[src/rtl/uart_pkg.sv]
// Shared UART definitions: FSM state encoding and baud helpers.
// Used by both the transmitter and the receiver so both ends agree.
package uart_pkg;

    localparam logic [2:0] ST_IDLE  = 3'd0;
    localparam logic [2:0] ST_START = 3'd1;
    localparam logic [2:0] ST_DATA  = 3'd2;
    localparam logic [2:0] ST_STOP  = 3'd3;
    localparam logic [2:0] ST_BREAK = 3'd4;

    typedef enum logic [2:0] {
        S_IDLE  = ST_IDLE,
        S_START = ST_START,
        S_DATA  = ST_DATA,
        S_STOP  = ST_STOP,
        S_BREAK = ST_BREAK
    } uart_state_t;

    // Clocks per bit, rounded to nearest.
    function automatic int baud_div(input int clk_hz, input int baud);
        return (clk_hz + baud / 2) / baud;
    endfunction

    // Bits needed to hold values 0..v-1.
    function automatic int clog2(input int v);
        int r;
        r = 0;
        for (int i = 0; i < 31; i++) begin
            if ((1 << i) < v) r = i + 1;
        end
        return r;
    endfunction

endpackage

[src/rtl/uart_rx_sync.sv]
// Two-flop synchronizer for asynchronous board inputs.
// Ports: CLK, RESET (async active-low), raw (async in), synced (out).
module uart_rx_sync #(
    parameter logic RESET_VAL = 1'b1
) (
    input  logic CLK,
    input  logic RESET,
    input  logic raw,
    output logic synced
);

    logic meta;

    always_ff @(posedge CLK or negedge RESET) begin
        if (!RESET) begin
            meta   <= RESET_VAL;
            synced <= RESET_VAL;
        end else begin
            meta   <= raw;
            synced <= meta;
        end
    end

endmodule

[src/rtl/serial_uart_receiver.sv]
// 8N1-style UART receiver with mid-bit sampling and break handling.
// Ports: CLK, RESET (async active-low), UART_RX in; RX_DATA, RX_READY,
// RX_FRAME_ERROR (one-cycle pulses) and RX_BUSY out.
module serial_uart_receiver
    import uart_pkg::*;
#(
    parameter int CLK_RATE_HZ = 50000000,
    parameter int BAUD_RATE   = 115200,
    parameter int DATA_BITS   = 8
) (
    input  logic                 CLK,
    input  logic                 RESET,
    input  logic                 UART_RX,
    output logic [DATA_BITS-1:0] RX_DATA,
    output logic                 RX_READY,
    output logic                 RX_FRAME_ERROR,
    output logic                 RX_BUSY
);

    localparam int BAUD_DIV = baud_div(CLK_RATE_HZ, BAUD_RATE);
    localparam int HALF_DIV = BAUD_DIV / 2;
    localparam int CNT_W    = clog2(BAUD_DIV);
    localparam int IDX_W    = clog2(DATA_BITS);

    localparam logic [CNT_W-1:0] CNT_HALF = CNT_W'(HALF_DIV - 1);
    localparam logic [CNT_W-1:0] CNT_FULL = CNT_W'(BAUD_DIV - 1);
    localparam logic [CNT_W-1:0] CNT_ONE  = CNT_W'(1);
    localparam logic [IDX_W-1:0] IDX_LAST = IDX_W'(DATA_BITS - 1);
    localparam logic [IDX_W-1:0] IDX_ONE  = IDX_W'(1);

    generate
        if (BAUD_DIV < 4) begin : g_bad_baud
            $error("serial_uart_receiver: BAUD_DIV must be >= 4");
        end
        if (DATA_BITS < 5 || DATA_BITS > 9) begin : g_bad_width
            $error("serial_uart_receiver: DATA_BITS must be 5..9");
        end
    endgenerate

    uart_state_t          state;
    logic [CNT_W-1:0]     cnt;
    logic [IDX_W-1:0]     idx;
    logic [DATA_BITS-1:0] shreg;
    logic                 rx_s;

    uart_rx_sync #(
        .RESET_VAL(1'b1)
    ) u_sync (
        .CLK   (CLK),
        .RESET (RESET),
        .raw   (UART_RX),
        .synced(rx_s)
    );

    assign RX_BUSY = (state != S_IDLE);

    always_ff @(posedge CLK or negedge RESET) begin
        if (!RESET) begin
            state          <= S_IDLE;
            cnt            <= '0;
            idx            <= '0;
            shreg          <= '0;
            RX_DATA        <= '0;
            RX_READY       <= 1'b0;
            RX_FRAME_ERROR <= 1'b0;
        end else begin
            RX_READY       <= 1'b0;
            RX_FRAME_ERROR <= 1'b0;
            unique case (state)
                S_IDLE: begin
                    if (!rx_s) begin
                        cnt   <= CNT_HALF;
                        state <= S_START;
                    end
                end
                S_START: begin
                    if (cnt != '0) begin
                        cnt <= cnt - CNT_ONE;
                    end else if (!rx_s) begin
                        idx   <= '0;
                        cnt   <= CNT_FULL;
                        state <= S_DATA;
                    end else begin
                        state <= S_IDLE;
                    end
                end
                S_DATA: begin
                    if (cnt != '0) begin
                        cnt <= cnt - CNT_ONE;
                    end else begin
                        // LSB arrives first, so it ends up at bit 0.
                        shreg <= {rx_s, shreg[DATA_BITS-1:1]};
                        cnt   <= CNT_FULL;
                        if (idx == IDX_LAST) begin
                            state <= S_STOP;
                        end else begin
                            idx <= idx + IDX_ONE;
                        end
                    end
                end
                S_STOP: begin
                    if (cnt != '0) begin
                        cnt <= cnt - CNT_ONE;
                    end else if (rx_s) begin
                        RX_DATA  <= shreg;
                        RX_READY <= 1'b1;
                        state    <= S_IDLE;
                    end else begin
                        RX_FRAME_ERROR <= 1'b1;
                        state          <= S_BREAK;
                    end
                end
                S_BREAK: begin
                    // Hold off until the line releases high.
                    if (rx_s) state <= S_IDLE;
                end
                default: state <= S_IDLE;
            endcase
        end
    end

endmodule

[config.mk]
export PLATFORM = ihp-sg13g2
export DESIGN_NAME = serial_uart_receiver
export DESIGN_NICKNAME = d
export VERILOG_FILES = /design/src/rtl/uart_pkg.sv /design/src/rtl/uart_rx_sync.sv /design/src/rtl/serial_uart_receiver.sv
export SDC_FILE = /design/constraint.sdc
export NUM_CORES = 1
export LEC_CHECK = 0
export BUFFER_PORTS_ARGS = -buffer_cell sg13g2_buf_2
export CORE_MARGIN = 22
export CORE_UTILIZATION = 45
export CTS_CLUSTER_DIAMETER = 100
export DETAILED_ROUTE_END_ITERATION = 7
export SYNTH_ARGS = -nofsm -noshare
export SYNTH_HDL_FRONTEND = slang
export SYNTH_SLANG_ARGS = --single-unit
[constraint.sdc]
create_clock -name CLK -period 2.3 [get_ports CLK]
set_input_delay 0.23 -clock CLK [delete_from_list [all_inputs] [get_ports CLK]]
set_output_delay 0.23 -clock CLK [all_outputs]
set_load 0.02 [all_outputs]
==> reports/qor.yml, run 1 <==
routing:
  via_count: 1167
  metal4_length_um: 79
  drc: 0
  wl_per_cell_um: 23.46
  totalWireLength_mm: 4.316
  antenna_left: 0
  drt_iter0_markers: 61
  routedLengthmetal2_mm: 2.246
  dr.pass1.iters: 4
  routed_via_density: 6.342
  wl_metal3_mm: 1.991
clock_network:
  cts_setup_buffers: 0
  clk_latency_ns: 0.22
  ctsHoldBuffers: 0
  cts.path.max_buffers: 2
  numCtsBuffers: 9
  ctsResizeCount: 0
  cts_tree: "done"
  cts_root_buf: "buf_4"
  cts.htree.levels: 3
  clkTransAtPathRegs_ns: 0.04
  cts_sinks: 35
setup_path:
  path_cells: "nor4_2 -> nand3_1 -> or2_1 -> buf_1 -> mux2_1"
  worstPathArrival_ns: 1.52
  critical_path_class: "flip-flop to flip-flop"
  start_kind: "flip-flop"
  critPathSlowestCell: "nand3_1"
  critPathMaxFanout: 8
  rr_worst_depth: 5
  cp.required_ns: 2.40
  end_kind: "flip-flop"
  r2r_slack_ns: 0.88
  crit_buf_inv: 1
  cpLargestDelayFamily: "simple AND/OR/NAND/NOR gates"
  worst-path-stages: 5
  critPathMaxStageDelay_ns: 0.33
timing:
  fin_hold_ws_ns: 0.1184
  drv_fanout: 0
  fin_crit_ns: 1.423
  rsz0062_at_grt: "false"
  skew_ns: 0.003298
  layout_setup_ws_ns: 0.8767
  worstMarginPinSlew_ns: 0.3148
  setup_viol: 0
  slew-limit-headroom: 0.8744
  finalCritPeriodShare: 0.6188
  fmax_mhz: 702.6
  final_hold_viol_count: 0
  fin_tns_setup_ns: 0
  slew_viol_final: 0
min_path:
  min_path_cells: 2
  hold_class: "primary input to flip-flop"
global_routing:
  grt_max_degree: 9
  grt.overflow.total: 0
  antenna_found_initial: 0
  grt_usage: 0.03985
  grt_pass1_wl_mm: 6.991
  grt_pass1_vias: 1188
finish:
  fillCellCount: 371
  antennaDiodeCount: 0
  utilization: 0.5008
  stdcell_area_um2: 3244
  drive_above_1_share: 0.1522
  syn2layout_area_growth_pct: 7.130
  fin_nets: 184
placed_design:
  place_congestion: 0.4733
  place_area_um2: 3086
  dpl_worst_slack_ns: 0.9134
  numPortBuffers: 13
  dpl.hpwl_mm: 3.207
floorplanning:
  start_util: 0.4675
  die_area_um2: 15880
  core_area_um2: 6477
  io_pins: 14
  n_tap_cell: 0
  rows: 21
  die_y_um: 126.0
  die_x_um: 126.0
synthesis:
  postSynthCellCount: 153
  synth_top_area_share: 0.5662
  ys_top_cells_by_area: "dfrbpq_1, mux2_1, o21ai_1, a21o_1, buf_8"
  ys_ff_latch: 35
  yosysMostFrequentCell: "dfrbpq_1"
  yosys.area.top_type: "dfrbpq_1"
  seq_area_frac_synth: 0.5662
  synthTopCellsByCount: "dfrbpq_1, o21ai_1, mux2_1"
  avgSynthCellArea_um2: 19.79
  syn_nets: 156
  syn_area_um2: 3028
  yosysUniqueCellTypes: 28
  yosys_warnings: 1
  synth_ff_type: "dfrbpq_1"
run:
  cap_violations: 0
pwr:
  vdd_drop_max_mv: 2.724
  p_leak_nw: 217.5
  power_density_nw_per_um2: 483.4
run_status:
  outcome: "finished clean"
==> final cells by class <==
type                            instances  area [um2]  area share
Clock buffer                            9       130.6     0.04027
Sequential cell                        35        1715      0.5285
Timing Repair Buffer                   25       205.0     0.06320
Multi-Input combinational cell        102        1123      0.3462
Clock inverter                          5       27.22    0.008389
Inverter                                8       43.55     0.01342
==> cell usage in the layout (no fill, tap or decap) <==
cell type and count:
nor2b_2 1, and2_1 1, nor4_2 1, nor4_1 3, or4_1 1, nand2b_1 4, a21oi_1 8, nand2_2 1
and3_1 1, or2_1 3, buf_4 9, buf_2 13, nor2b_1 3, nand3_1 5, o21ai_1 16, or2_2 1
nand3b_1 2, mux2_1 15, nor2_1 10, a21o_1 8, buf_1 12, nand2_1 7, nor3_1 5, inv_1 13
dfrbpq_1 35, nor3_2 2, a22oi_1 3, nand4_1 1
==> where the power goes <==
part | internal [mW] | switching (mW)
Clock | 0.150 | 0.137
Combinational | 0.126 | 0.165
Sequential | 0.936 | 0.0547
==> stage by stage <==
step           instances  power [mW]
3_3_place_gp         170       1.271
5_1_grt              184       1.641
4_1_cts              184       1.579
2_1_floorplan        153       1.236
6_report             184       1.568
3_5_place_dp         170       1.289
==> final timing paths <==
path                                  start       endpoint
worst max-delay path                 cnt[0]       shreg[5]
worst min register to register  u_sync.meta  u_sync.synced
worst min-delay path                UART_RX    u_sync.meta
min in group asynchronous             RESET       shreg[6]
worst max register to register       cnt[0]       shreg[5]
max in group asynchronous             RESET         cnt[2]
==> layer usage <==
metal | global-route usage | part of all wire | up-vias
Metal1 | - | - | 620
Metal2 | 0.09779 | 0.52 | 525
Metal3 | 0.06553 | 0.46 | 22
Metal4 | 0 | 0.018 | 0
Metal5 | 0 | 0 | -
==> state kept, by name, indices dropped and copies added (netlist names) <==
name            count
cnt                 9
RX_DATA             8
shreg               8
idx                 3
state               3
RX_FRAME_ERROR      1
RX_READY            1
u_sync.meta         1
u_sync.synced       1
==> cells by family after synthesis <==
group / after synthesis / synth area share
flops: 35 / 0.5662
mux: 15 / 0.08988
buf+inv: 16 / 0.06291
compound gates: 35 / 0.1162
simple gates: 52 / 0.1648
Power figures use the tool's default switching activity.
==> inputs of run 2 (changes only) <==
PLACE_DENSITY = 0.67   (was default)
clock period = 1.3 ns   (was 2.3 ns; I/O delays follow)
==> reports/qor.yml, run 2 (synthesis gave the netlist of run 1 again) <==
routing:
  drc: 0
  routed_via_density: 6.308
  dr.pass1.iters: 4
  via_count: 1230
  drt_iter0_markers: 74
  totalWireLength_mm: 4.364
  wl_per_cell_um: 22.38
  antenna_left: 0
global_routing:
  grt.overflow.total: 0
  grt_pass1_vias: 1277
  grt_pass1_wl_mm: 7.020
  grt_usage: 0.04024
  grt_max_degree: 9
  antenna_found_initial: 0
floorplanning:
  start_util: 0.4675
  io_pins: 14
  n_tap_cell: 0
  die_x_um: 126.0
  core_area_um2: 6477
  die_area_um2: 15880
  die_y_um: 126.0
  rows: 21
timing:
  final_hold_viol_count: 0
  worstMarginPinSlew_ns: 0.2253
  rsz0062_at_grt: "false"
  finalCritPeriodShare: 0.9065
  skew_ns: 0.007486
  slew_viol_final: 0
  fin_crit_ns: 1.178
  slew-limit-headroom: 0.9102
  fmax_mhz: 848.6
  fin_tns_setup_ns: 0
  layout_setup_ws_ns: 0.1215
  drv_fanout: 0
  setup_viol: 0
finish:
  mostFrequentLayoutCells: "dfrbpq_1, buf_1, o21ai_1"
  largest_reg_flops: 9
  mostFrequentLayoutCell: "dfrbpq_1"
  final_cells: 195
  top_regs: "cnt x9, RX_DATA x8, shreg x8"
  antennaDiodeCount: 0
  syn2layout_area_growth_pct: 10.67
  top_register: "cnt"
  drive_above_1_share: 0.1641
  stdcell_area_um2: 3351
  fillCellCount: 349
  fin_nets: 195
clock_network:
  cts_tree: "done"
  cts_sinks: 35
  numCtsBuffers: 9
  cts.htree.levels: 3
  cts_root_buf: "buf_4"
  clkTransAtPathRegs_ns: 0.04
  clk_latency_ns: 0.22
  cts.path.max_buffers: 2
  ctsResizeCount: 0
placed_design:
  dpl.hpwl_mm: 3.282
  place_congestion: 0.4802
  numPortBuffers: 13
  place_area_um2: 3155
  place_inst: 178
  dpl_worst_slack_ns: 0.1249
setup_path:
  cp.required_ns: 1.40
  path_cells: "or4_1 -> nor3_2 -> and2_1 -> buf_2 -> mux2_1"
  worstPathArrival_ns: 1.28
  start_kind: "flip-flop"
  critPathSlowestCell: "or4_1"
  critical_path_class: "flip-flop to flip-flop"
  rr_worst_depth: 5
  critPathMaxFanout: 8
  end_kind: "flip-flop"
  critPathMaxStageDelay_ns: 0.24
  r2r_slack_ns: 0.12
pwr:
  p_clk_frac: 0.184
  combPwrFrac: 0.189
  vdd_drop_max_mv: 3.910
  power_density_nw_per_um2: 836.1
  seqPwrFrac: 0.627
  swShare: 0.2293
  p_sw_mw: 0.6425
  internal_power_mw: 2.159
  p_leak_nw: 215.1
  total_power_mw: 2.802
run:
  cap_violations: 0
run_status:
  outcome: "finished clean"
min_path:
  hold_class: "primary input to asynchronous set/reset pin"
-- run 2: changes by cell type in the layout (fill, tap and decap cells not counted), sizes merged --
cell,before,now
dlygate4sd3,0,1
buf,34,44
-- run 2: metrics by stage --
step / hold WS [ns] / utilization
4_1_cts: 0.001113 / 0.5115
6_report: 0.1308 / 0.5174
5_1_grt: 0.1205 / 0.5174
3_5_place_dp: 0.1874 / 0.4871
3_3_place_gp: 0.1850 / 0.4871
2_1_floorplan: 0.1808 / -
-- run 2: final timing paths --
path,startpoint,end
worst min-delay path,RESET,cnt[2]
worst max register to register,cnt[0],RX_DATA[6]
min in group CLK,u_sync.meta,u_sync.synced
worst max-delay path,cnt[0],RX_DATA[6]
worst min register to register,u_sync.meta,u_sync.synced
max in group asynchronous,RESET,RX_DATA[3]
-- run 2: per-layer routing --
layer,up-vias,GRT usage,routed length (um)
Metal4,4,0,63
Metal3,15,0.06913,2073
Metal5,-,0,10
Metal1,646,-,-
Metal2,565,0.09481,2216
-- run 2: area by class of cell --
cell class / instances / area, um2 / share of cell area
Sequential cell: 35 / 1715 / 0.5116
Multi-Input combinational cell: 102 / 1123 / 0.3351
Timing Repair Buffer: 36 / 312.1 / 0.09312
Clock buffer: 9 / 130.6 / 0.03898
Inverter: 8 / 43.55 / 0.01299
Clock inverter: 5 / 27.22 / 0.008121
-- run 2: repair_timing --
| action | 4_1_cts | 5_1_grt |
|---|---|---|
| endpoints found under the hold margin | 0 | 1 |
| hold buffers | 0 | 1 |
| setup buffers | 0 | 2 |
| setup endpoints to repair | 0 | 2 |
-- run 2: power groups by stage --
stage	registers [mW]	logic (mW)	clock network, mW
2_1_floorplan	1.75	0.436	0
3_3_place_gp	1.76	0.501	0
3_5_place_dp	1.77	0.514	0
4_1_cts	1.75	0.519	0.533
5_1_grt	1.77	0.586	0.573
6_report	1.76	0.530	0.516
-- run 2: worst max-delay path, delay by kind of cell (launching register included) --
kind	cells	cell delay, ns
muxes	1	0.18
and+or+nand+nor	3	0.52
DFF	1	0.22
buffers and inverters	1	0.14
==> inputs of run 3 (changes only) <==
GPL_ROUTABILITY_DRIVEN = 0   (was default)
SETUP_SLACK_MARGIN = 0.2   (was default)
clock period = 1 ns   (was 1.3 ns; I/O delays follow)
==> reports/qor.yml, run 3 (synthesis gave the netlist of run 1 again) <==
placed_design:
  dpl_worst_slack_ns: -0.1232
  numPortBuffers: 13
  dpl.hpwl_mm: 3.794
  place_area_um2: 3447
run_status:
  outcome: "finished with violations"
  violations: "negative setup slack"
timing:
  setup_viol: 29
  final_hold_viol_count: 0
  fin_crit_ns: 1.111
  skew_ns: 0.004932
  worstMarginPinSlew_ns: 0.2168
  finalCritPeriodShare: 1.111
  rsz0062_at_grt: "true"
  layout_setup_ws_ns: -0.1114
  drv_fanout: 0
  fmax_mhz: 899.7
  slew_viol_final: 0
  slew-limit-headroom: 0.9135
pwr:
  vdd_drop_max_mv: 7.220
  p_leak_nw: 186.2
  power_density_nw_per_um2: 1024
routing:
  routedLengthmetal2_mm: 2.988
  wl_per_cell_um: 22.00
  top_layer: "Metal5"
  drt_iter0_markers: 77
  totalWireLength_mm: 5.257
  wl_metal3_mm: 2.142
  via_count: 1379
  antenna_left: 0
  drc: 0
  routed_via_density: 5.770
  dr.pass1.iters: 4
  metal4_length_um: 111
setup_path:
  critPathMaxStageDelay_ns: 0.20
  cpLargestDelayFamily: "simple AND/OR/NAND/NOR gates"
  critPathMaxFanout: 6
  cp.required_ns: 1.11
  path_cells: "nor4_2 -> buf_2 -> nand2_2 -> o21ai_1 -> buf_2 -> nand2b_1 -> a21o_1"
  worstPathArrival_ns: 1.22
  rr_worst_depth: 7
  cpMostUsedCell: "buf_2"
  start_kind: "flip-flop"
  end_kind: "flip-flop"
  r2r_slack_ns: -0.11
  critical_path_class: "flip-flop to flip-flop"
  r2r_start: "cnt[2]"
  crit_buf_inv: 2
  critPathSlowestCell: "dfrbpq_1"
  r2r_end: "cnt[5]"
finish:
  drive_above_1_share: 0.2720
  top_regs: "cnt x9, RX_DATA x8, shreg x8"
  stdcell_area_um2: 3870
  largest_reg_flops: 9
  fin_nets: 238
  antennaDiodeCount: 0
  mostFrequentLayoutCell: "buf_1"
  mostFrequentLayoutCells: "buf_1, dfrbpq_1, buf_2"
  syn2layout_area_growth_pct: 27.80
  top_register: "cnt"
clock_network:
  cts_tree: "done"
  cts_root_buf: "buf_4"
  cts_sinks: 35
  cts.path.max_buffers: 2
  numCtsBuffers: 9
  clk_latency_ns: 0.22
  cts.htree.levels: 3
  clkTransAtPathRegs_ns: 0.04
floorplanning:
  io_pins: 14
  die_x_um: 126.0
  n_tap_cell: 0
  die_area_um2: 15880
  die_y_um: 126.0
  rows: 21
  start_util: 0.4675
  core_area_um2: 6477
global_routing:
  grt_usage: 0.04822
  grt.overflow.total: 0
  grt_pass1_wl_mm: 8.474
  grt_max_degree: 9
  grt_pass1_vias: 1439
  antenna_found_initial: 0
run:
  cap_violations: 0
min_path:
  hold_class: "primary input to asynchronous set/reset pin"
run 3: changes by cell type in the layout (fill, tap and decap cells not counted), sizes merged:
| cell | change |
|---|---|
| buf | +44 |
run 3: power by group:
group          internal (mW)  switching (mW)  total [mW]
sequential              2.17          0.0957        2.26
combinational          0.483           0.535        1.02
clock                  0.355           0.327       0.682
total                   3.01           0.957        3.96
run 3: metrics by stage:
step	TNS [ns]	power [mW]	utilization	instances	hold slack, ns
after floorplan	-0.5713	2.859	-	153	0.1508
after global placement	-1.150	3.104	0.5322	211	0.1842
after detailed placement	-2.032	3.147	0.5322	211	0.1842
after CTS	-1.476	3.909	0.5801	234	0.1950
after global routing	-3.774	4.164	0.5975	239	0.1971
final	-1.736	3.962	0.5975	239	0.1942
run 3: worst max-delay path by stage:
stage,to,cells after the start,slack (ns),startpoint
2_1_floorplan,RX_DATA[0],6,-0.07,cnt[0]
3_3_place_gp,idx[2],5,-0.09,cnt[6]
3_5_place_dp,idx[2],5,-0.12,cnt[3]
4_1_cts,cnt[5],7,-0.09,cnt[3]
5_1_grt,cnt[5],7,-0.18,cnt[3]
6_report,cnt[5],7,-0.11,cnt[2]
run 3: metal layers:
layer	global-route usage	vias to the layer above
Metal1	-	735
Metal2	0.1279	618
Metal3	0.07183	24
Metal4	0.0002982	2
Metal5	0	-
run 3: timing repair:
| action | CTS | global route |
|---|---|---|
| gates resized for setup | 14 | 13 |
| setup buffers | 7 | 5 |
| setup endpoints to repair | 34 | 34 |
| hold buffers | 1 | 0 |
| pin swaps | 5 | 6 |
| hold endpoints to repair | 1 | 0 |
run 3: layout make-up:
type / count / area [um2]
fill: 345 / 2607
clock buffer: 10 / 137.9
inverter: 8 / 43.55
multi-input combinational: 102 / 1185
clock inverter: 5 / 27.22
timing repair buffer: 79 / 756.6
sequential: 35 / 1720
